`config.mk`:
```
export PLATFORM = ihp-sg13g2
export DESIGN_NAME = song_addr_seq
export DESIGN_NICKNAME = d
export VERILOG_FILES = /design/src/rtl/song_addr_seq.sv
export SDC_FILE = /design/constraint.sdc
export NUM_CORES = 1
export LEC_CHECK = 0
export ABC_AREA = 1
export BUFFER_PORTS_ARGS = -buffer_cell sg13g2_buf_2
export CORE_AREA = 25 25 88 91
export CTS_CLUSTER_DIAMETER = 80
export DETAILED_ROUTE_END_ITERATION = 7
export DIE_AREA = 0 0 113 116
export PLACE_DENSITY = 0.82
export SETUP_SLACK_MARGIN = 0.15
export SLEW_MARGIN = 10
export SYNTH_ARGS = -nofsm -noshare
export SYNTH_HDL_FRONTEND = slang
export SYNTH_SLANG_ARGS = --single-unit
```
`constraint.sdc`:
```
create_clock -name CLK -period 3.1 [get_ports CLK]
set_input_delay 0.155 -clock CLK [delete_from_list [all_inputs] [get_ports CLK]]
set_output_delay 0.155 -clock CLK [all_outputs]
set_load 0.01 [all_outputs]
```
`src/rtl/song_addr_seq.sv`:
```
// -----------------------------------------------------------------------------
// song_addr_seq
//   Note-ROM address sequencer. START loads the first address of song SEL and
//   plays it, advancing one address per TICK until the song's last address.
//   There it either wraps to the song's start (LOOP=1) or stops with a one-cycle
//   DONE pulse (LOOP=0).
//
// Ports
//   CLK        single clock, rising edge
//   RST        synchronous reset, active-high, overrides all other inputs
//   TICK       note-rate enable; the address only advances when high
//   START      one-cycle request to play song SEL (ignored if SEL >= N_SONGS)
//   STOP       one-cycle request to abort playback (beats START)
//   PAUSE      level; freezes the address while high
//   LOOP       level; repeat (1) or one-shot (0), sampled at song end
//   SEL        song index for START
//   ADDR       current note-ROM address (registered)
//   CUR_SEL    index of the song in play (registered)
//   BUSY       high in PLAY and PAUSED
//   DONE       one-cycle pulse when a one-shot song completes
//   DBG_STATE  FSM state for observation: 0 IDLE, 1 PLAY, 2 PAUSED, 3 FINISH
//
// Handshake: START and STOP are single-cycle strobes with no ready/backpressure.
// They act on the cycle they are sampled high. Nothing is queued, and a strobe
// held high for several cycles acts on every one of those cycles.
//
// Configuration macro: SEQ_AUTO_NEXT_EN. When it is defined, a one-shot end
// moves on to the next song (modulo N_SONGS) and stays in PLAY while pulsing
// DONE, instead of going to FINISH.
// -----------------------------------------------------------------------------
module song_addr_seq #(
  parameter int ADDR_W  = 10,
  parameter int N_SONGS = 4,
  parameter int SEL_W   = (N_SONGS > 1) ? $clog2(N_SONGS) : 1,
  parameter logic [N_SONGS*ADDR_W-1:0] SONG_START =
    {10'd501, 10'd336, 10'd139, 10'd0},
  parameter logic [N_SONGS*ADDR_W-1:0] SONG_END =
    {10'd700, 10'd500, 10'd335, 10'd138}
) (
  input  logic              CLK,
  input  logic              RST,
  input  logic              TICK,
  input  logic              START,
  input  logic              STOP,
  input  logic              PAUSE,
  input  logic              LOOP,
  input  logic [SEL_W-1:0]  SEL,
  output logic [ADDR_W-1:0] ADDR,
  output logic [SEL_W-1:0]  CUR_SEL,
  output logic              BUSY,
  output logic              DONE,
  output logic [1:0]        DBG_STATE
);

  typedef enum logic [1:0] {
    S_IDLE   = 2'd0,
    S_PLAY   = 2'd1,
    S_PAUSED = 2'd2,
    S_FINISH = 2'd3
  } state_t;

  localparam int unsigned N_SONGS_U = N_SONGS;

  state_t             state_q;
  logic [ADDR_W-1:0]  addr_q;
  logic [SEL_W-1:0]   cur_sel_q;
  logic               done_q;

  logic               sel_valid;
  logic               at_end;

  function automatic logic [ADDR_W-1:0] start_of(input int k);
    return SONG_START[k*ADDR_W +: ADDR_W];
  endfunction

  function automatic logic [ADDR_W-1:0] end_of(input int k);
    return SONG_END[k*ADDR_W +: ADDR_W];
  endfunction

  // SEL may be wider than needed, so a request for a song that does not exist
  // must be filtered out before it can index the tables.
  always_comb begin
    sel_valid = (32'(SEL) < N_SONGS_U);
    at_end    = (addr_q == end_of(int'(cur_sel_q)));
  end

`ifdef SEQ_AUTO_NEXT_EN
  logic [SEL_W-1:0] next_sel;

  always_comb begin
    next_sel = cur_sel_q + SEL_W'(1);
    if (cur_sel_q == SEL_W'(N_SONGS - 1)) next_sel = '0;
  end
`endif

  always_ff @(posedge CLK) begin
    if (RST) begin
      state_q   <= S_IDLE;
      cur_sel_q <= '0;
      addr_q    <= start_of(0);
      done_q    <= 1'b0;
    end else begin
      done_q <= 1'b0;
      if (STOP) begin
        state_q <= S_IDLE;
        addr_q  <= start_of(int'(cur_sel_q));
      end else if (START && sel_valid) begin
        state_q   <= S_PLAY;
        cur_sel_q <= SEL;
        addr_q    <= start_of(int'(SEL));
      end else if (START) begin
        // A request for a song that does not exist freezes everything for this
        // cycle, so a stray strobe cannot nudge the playback position.
        state_q <= state_q;
      end else begin
        case (state_q)
          S_PLAY: begin
            if (!PAUSE && TICK && at_end) begin
              if (LOOP) begin
                addr_q <= start_of(int'(cur_sel_q));
              end else begin
`ifdef SEQ_AUTO_NEXT_EN
                cur_sel_q <= next_sel;
                addr_q    <= start_of(int'(next_sel));
                done_q    <= 1'b1;
`else
                // The address holds at the song's end while FINISH runs.
                state_q <= S_FINISH;
                done_q  <= 1'b1;
`endif
              end
            end else if (PAUSE) begin
              state_q <= S_PAUSED;
            end else if (TICK) begin
              addr_q <= addr_q + ADDR_W'(1);
            end
          end
          // Leaving PAUSED takes one cycle. The first TICK after resuming
          // moves the address on.
          S_PAUSED: if (!PAUSE) state_q <= S_PLAY;
          S_FINISH: state_q <= S_IDLE;
          default:  state_q <= S_IDLE;
        endcase
      end
    end
  end

  assign ADDR      = addr_q;
  assign CUR_SEL   = cur_sel_q;
  assign DONE      = done_q;
  assign BUSY      = (state_q == S_PLAY) || (state_q == S_PAUSED);
  assign DBG_STATE = state_q;

endmodule

```
==> flow_metrics.env, run 1 <==
export IMPL_placement_io_buffers=24
export IMPL_clock_skew_ps=13.86
export IMPL_post_place_ws_ps=1430
export IMPL_nets=247
export IMPL_cp_common_cell="nand2_2"
export IMPL_area_delta_synth_final_pct=14.70
export IMPL_dr_pass1_iters=4
export IMPL_layout_drive_gt1_share_pct=17.30
export IMPL_critPathLaunchType="register"
export IMPL_root_buffer="buf_2"
export IMPL_fin_util_pct=64.25
export IMPL_clock_sinks=15
export IMPL_die_w_um=113
export IMPL_critical_path_cell_count=13
export IMPL_rsz0062_at_grt="no"
export IMPL_via_per_inst=5.511
export IMPL_n_tap_cell=0
export IMPL_fmax_mhz=575.9
export IMPL_grt_pass1_vias=1232
export IMPL_diodes=0
export IMPL_drt_iter0_drc=135
export IMPL_period_minus_slack_ps=1736
export IMPL_holdCritStartpoint="LOOP"
export IMPL_maxCapViolations=0
export IMPL_outcome="finished, final reports clean"
export IMPL_clockBufferDepth=2
export IMPL_crit_start="CUR_SEL[0]"
export IMPL_rr_worst_depth=13
export IMPL_power_density_nw_per_um2=165.7
export IMPL_reg2reg_from="CUR_SEL[0]"
export IMPL_path_cells="buf_1 > xor2_1 > nand2_1 > nand2_2 > nand2_2 > nor2b_2 > nand2_2 > o21ai_1 > nand2_2 > buf_1 > buf_1 > o21ai_1 > nor2_1"
export IMPL_drc=0
export IMPL_dp_cells=231
export IMPL_worst_slew_margin_rel_pct=90.46
export IMPL_yosys_area_top_type="dfrbpq_1"
export IMPL_drt_total_wl_um=4544
export IMPL_dieArea_um2=13110
export IMPL_slowest_delay_ps=220
export IMPL_fin_cells=237
export IMPL_crit_required_ps=3170
export IMPL_ys_seq_elements=15
export IMPL_cts_hold_buffers=0
export IMPL_fin_ws_ps=1364
export IMPL_path_class="register to register"
export IMPL_synthesis_area_um2=2246
export IMPL_clk_pin_slew_ps=60
export IMPL_crit_buf_inv=3
export IMPL_initial_utilization_pct=56.02
export IMPL_cts_resized_gates=0
export IMPL_yosysSeqAreaShare_pct=32.71
export IMPL_syn_inst=190
export IMPL_worst_pin_slew_ps=239.1
export IMPL_tns_ps=0
export IMPL_syn_avg_cell_area_um2=11.82
export IMPL_dpl_cell_area_um2=2526
export IMPL_synth_top_area_share_pct=32.71
export IMPL_yosysWarningCount=1
export IMPL_finalSetupViolations=0
export IMPL_coreArea_um2=4010
export IMPL_gp_congestion=0.5107
export IMPL_cp_end_kind="register"
export IMPL_final_area_um2=2576
export IMPL_cts_tree="done"
export IMPL_worstPathMaxFanout=7
export IMPL_final_cell_mix="nor2_1 (35), nand2_1 (32), buf_2 (29), inv_1 (22), nand3_1 (16)"
export IMPL_clock_latency_ps=200
export IMPL_grt_max_degree=9
export IMPL_crit_slowest_cell="dfrbpq_1"
export IMPL_whs_path_depth=2
export IMPL_vias=1306
export IMPL_grt_overflow_total=0
export IMPL_min_period_over_period_pct=56.01
export IMPL_antenna_found_initial=0
export IMPL_die_height_um=116
export IMPL_grt_pass1_wl_um=7257
export IMPL_final_common_cell="nor2_1"
export IMPL_cp_arrival_ps=1810
export IMPL_max_vdd_ir_drop_mv=3.474
export IMPL_antenna_left=0
export IMPL_cts_setup_buffers=0
export IMPL_num_rows=17
export IMPL_io_pins=25
export IMPL_track_usage_pct=5.025
export IMPL_yosysUniqueCellTypes=29
export IMPL_wl_per_cell_um=19.17
export IMPL_dp_hpwl_um=3739
export IMPL_finalMaxSlewViolations=0
export IMPL_cts_htree_levels=2
export IMPL_cts_inserted_buffers=5
export IMPL_p_leak_nw=95.01
export IMPL_fin_total_pwr_mw=0.4270
export IMPL_drv_fanout=0
export IMPL_synth_area_leaders="dfrbpq_1 (33%), nor2_1 (11%), nand2_1 (10%)"
export IMPL_cp_top_family="buffers and inverters"
export IMPL_hold_class="primary input to register"
export IMPL_hold_viol_final=0
export IMPL_hold_ws_ps=99.98
[final cells by class]
cell class | instances | area (um2)
multi-input cells | 147 | 1274
clock buffers | 5 | 45.36
fillers | 247 | 1433
inverters | 23 | 139.7
tie cells | 15 | 108.9
flip-flops and latches | 15 | 734.8
clock inverters | 1 | 5.443
repair buffers | 31 | 268.5
[metal layers]
layer | share of wire, % | wire length, um | global-route usage [%] | vias to the layer above
Metal5 | 0.29 | 13 | 0 | -
Metal4 | 3.0 | 137 | 0 | 2
Metal3 | 42 | 1909 | 7.727 | 35
Metal2 | 55 | 2484 | 12.87 | 567
Metal1 | - | - | - | 702
[registers in the layout, summed over array words and instances, names as in the netlist]
signal / flops
ADDR: 10
DONE: 1
DBG_STATE: 2
CUR_SEL: 2
[logic make-up (layout without fill, tap and decap cells)]
family | after synthesis | count (layout) | synth area share (%)
other cells | 1 | 15 | 0.3231
buf+inv | 27 | 60 | 10.26
compound gates | 32 | 32 | 13.41
simple gates | 111 | 111 | 40.71
xor+xnor | 4 | 4 | 2.585
flops | 15 | 15 | 32.71
[cells in the mapped netlist]
master	count
dfrbpq_1	15
buf_16	1
nor2_1	35
nand2b_1	3
tiehi	1
buf_1	1
inv_1	21
nand3_1	16
a21oi_1	15
buf_8	1
nand3b_1	2
xnor2_1	2
nor2_2	2
nand2_1	32
nor4_1	1
and2_1	1
nor2b_2	1
a21o_1	1
a22oi_1	1
a21oi_2	1
nor3_1	6
buf_4	1
xor2_1	2
o21ai_1	14
inv_2	1
nor2b_1	5
inv_8	1
nand4_1	1
nand2_2	6
[path summary, 6_finish.rpt]
kind / end / slack (ps)
max: ADDR[5] / 1360
max reg2reg: ADDR[5] / 1360
min reg2reg: ADDR[9] / 330
min: DONE / 100
[where the power goes]
part | total [mW] | internal, mW | switching, mW
Clock | 0.0806 | 0.0329 | 0.0477
Combinational | 0.0655 | 0.0256 | 0.0399
Sequential | 0.281 | 0.272 | 0.00863
No activity file was read; power rests on OpenSTA's default activity.
==> inputs of run 2 (changes only) <==
--- a/config.mk
+++ b/config.mk
@@ -5,13 +5,13 @@
 export SDC_FILE = /design/constraint.sdc
 export NUM_CORES = 1
 export LEC_CHECK = 0
-export ABC_AREA = 1
+export ABC_AREA = 0
 export BUFFER_PORTS_ARGS = -buffer_cell sg13g2_buf_2
-export CORE_AREA = 25 25 88 91
+export CORE_MARGIN = 25
+export CORE_UTILIZATION = 56
 export CTS_CLUSTER_DIAMETER = 80
 export DETAILED_ROUTE_END_ITERATION = 7
-export DIE_AREA = 0 0 113 116
-export PLACE_DENSITY = 0.82
+export PLACE_DENSITY = 0.8
 export SETUP_SLACK_MARGIN = 0.15
 export SLEW_MARGIN = 10
 export SYNTH_ARGS = -nofsm -noshare
==> constraint.sdc (replaced) <==
create_clock -name CLK -period 1.8 [get_ports CLK]
set_input_delay 0.09 -clock CLK [delete_from_list [all_inputs] [get_ports CLK]]
set_output_delay 0.09 -clock CLK [all_outputs]
set_load 0.01 [all_outputs]
==> run 2 against run 1 <==
Net effect:
- worst hold slack got worse by 7.2 ps
- setup slack worse by 1100 ps
- sequential share of layout area up 0.23 points
- flip-flop and latch count unchanged
- sequential power increased by 70%
- clock power rose by 71%
- register-to-register slack got worse by 1100 ps
- largest cell class unchanged
==> flow_metrics.env, run 2 <==
export IMPL_io_pins=25
export IMPL_outcome="finished, final reports clean"
export IMPL_clock_sinks=15
export IMPL_drt_total_wl_um=4831
export IMPL_track_usage_pct=5.588
export IMPL_worst_pin_slew_ps=320.6
export IMPL_yosys_area_top_type="dfrbpq_1"
export IMPL_clock_latency_ps=190
export IMPL_slowest_delay_ps=220
export IMPL_crit_required_ps=1840
export IMPL_die_w_um=112.7
export IMPL_path_cells="buf_2 > nand2_1 > nor4_1 > a21oi_1 > nor4_2 > buf_2 > and2_1 > o21ai_1 > a221oi_1"
export IMPL_worst_slew_margin_rel_pct=87.22
export IMPL_vias=1308
export IMPL_syn_avg_cell_area_um2=13.35
export IMPL_min_period_over_period_pct=83.72
export IMPL_root_buffer="buf_2"
export IMPL_grt_pass1_vias=1240
export IMPL_cts_tree="done"
export IMPL_max_vdd_ir_drop_mv=1.703
export IMPL_rsz0062_at_grt="no"
export IMPL_via_per_inst=6.112
export IMPL_grt_pass1_wl_um=7725
export IMPL_cts_htree_levels=2
export IMPL_ys_seq_elements=15
export IMPL_clockBufferDepth=2
export IMPL_syn_inst=165
export IMPL_fin_util_pct=68.41
export IMPL_yosysUniqueCellTypes=30
export IMPL_cp_common_cell="buf_2"
export IMPL_final_cell_mix="buf_2 (33), nor2_1 (19), o21ai_1 (17), tiehi (15)"
export IMPL_fin_ws_ps=293.0
export IMPL_p_leak_nw=82.53
export IMPL_gp_congestion=0.4955
export IMPL_n_tap_cell=0
export IMPL_finalSetupViolations=0
export IMPL_yosysWarningCount=1
export IMPL_crit_slowest_cell="dfrbpq_2"
export IMPL_dp_hpwl_um=3823
export IMPL_yosysSeqAreaShare_pct=33.36
export IMPL_critPathLaunchType="register"
export IMPL_layout_drive_gt1_share_pct=18.22
export IMPL_drc=0
export IMPL_dp_cells=204
export IMPL_synth_common_cells="nor2_1 (19), o21ai_1 (17), dfrbpq_1 (15)"
export IMPL_synth_top_area_share_pct=33.36
export IMPL_diodes=0
export IMPL_finalMaxSlewViolations=0
export IMPL_power_density_nw_per_um2=278.7
export IMPL_yosysMostFrequentCell="nor2_1"
export IMPL_final_area_um2=2562
export IMPL_dr_pass1_iters=4
export IMPL_initial_utilization_pct=58.82
export IMPL_largest_register_ffs=10
export IMPL_final_common_cell="buf_2"
export IMPL_dieArea_um2=12700
export IMPL_drt_iter0_drc=125
export IMPL_wl_per_cell_um=22.57
export IMPL_nets=224
export IMPL_synth_area_leaders="dfrbpq_1 (33%), o21ai_1 (7.0%), nor2_1 (6.3%)"
export IMPL_period_minus_slack_ps=1507
export IMPL_tns_ps=0
export IMPL_grt_overflow_total=0
export IMPL_antenna_found_initial=0
export IMPL_cts_inserted_buffers=5
export IMPL_hold_ws_ps=92.76
export IMPL_num_rows=16
export IMPL_clock_skew_ps=12.97
export IMPL_clk_pin_slew_ps=60
export IMPL_dpl_cell_area_um2=2468
export IMPL_grt_max_degree=9
export IMPL_synth_ff_type="dfrbpq_1"
export IMPL_hold_viol_final=0
export IMPL_area_delta_synth_final_pct=16.31
export IMPL_coreArea_um2=3745
export IMPL_fin_total_pwr_mw=0.7139
export IMPL_fmax_mhz=663.6
export IMPL_path_class="register to register"
export IMPL_maxCapViolations=0
export IMPL_placement_io_buffers=24
export IMPL_worstPathMaxFanout=8
export IMPL_fin_cells=214
export IMPL_antenna_left=0
export IMPL_fillCellCount=202
export IMPL_cp_end_kind="register"
export IMPL_hold_class="primary input to register"
export IMPL_die_height_um=112.7
export IMPL_cp_arrival_ps=1550
export IMPL_post_place_ws_ps=154.6
export IMPL_synthesis_area_um2=2203
export IMPL_drv_fanout=0
[run 2: cell count changes after synthesis, sizes merged, moves of 4 or more]
cell    previous run  this run
a21o               1         6
nand3             16         5
nand2             38        14
buf                4         8
a221oi             0         5
nand2b             3         9
nor2              37        19
nor4               1         6
inv               23        12
[run 2: final timing paths]
path,from,to,slack [ps],cells after the start
setup / recovery,CUR_SEL[1],ADDR[3],290,9
hold / removal,SEL[0],CUR_SEL[0],90,3
setup reg to reg,CUR_SEL[1],ADDR[3],290,9
hold reg to reg,CUR_SEL[1],CUR_SEL[1],350,2
[run 2: kinds of logic (layout without fill, tap and decap cells)]
| logic type | after synthesis | after routing | share of synthesized area (%) |
|---|---|---|---|
| AO/OA/AOI/OAI | 45 | 45 | 21.50 |
| XOR/XNOR | 3 | 3 | 1.977 |
| buffers and inverters | 20 | 55 | 8.567 |
| flip-flops | 15 | 15 | 33.36 |
| multiplexers | 3 | 3 | 2.471 |
| other | 1 | 15 | 0.3295 |
| AND/OR/NAND/NOR | 78 | 78 | 31.80 |
[run 2: where the power goes]
| group | switching (mW) | internal [mW] |
|---|---|---|
| logic | 0.0585 | 0.0403 |
| clock network | 0.0817 | 0.0566 |
| registers | 0.0113 | 0.465 |
| total | 0.152 | 0.562 |
[run 2: critical path, delay by kind of cell (launching register included)]
kind | cells | cell delay, ps
simple gates | 4 | 540
flops | 1 | 220
compound gates | 3 | 310
buf+inv | 2 | 280
[run 2: per-layer routing]
metal,GRT usage [%],vias up,routed length [um]
Metal1,-,668,-
Metal2,15.37,555,2562
Metal3,7.909,83,1916
Metal4,0,2,342
Metal5,0,-,9
[run 2: layout make-up]
class / count / area (um2) / area share (%)
tie: 15 / 108.9 / 4.249
clock inverter: 1 / 5.443 / 0.2125
sequential: 15 / 736.6 / 28.75
multi-input combinational: 129 / 1272 / 49.65
clock buffer: 5 / 45.36 / 1.771
timing repair buffer: 37 / 328.4 / 12.82
inverter: 12 / 65.32 / 2.550
[run 2: timing repair]
item,CTS,global route
pin swaps,1,2
setup buffers,2,1
gates resized for setup,0,3
hold buffers,0,1
setup endpoints to repair,3,11
endpoints found under the hold margin,0,1
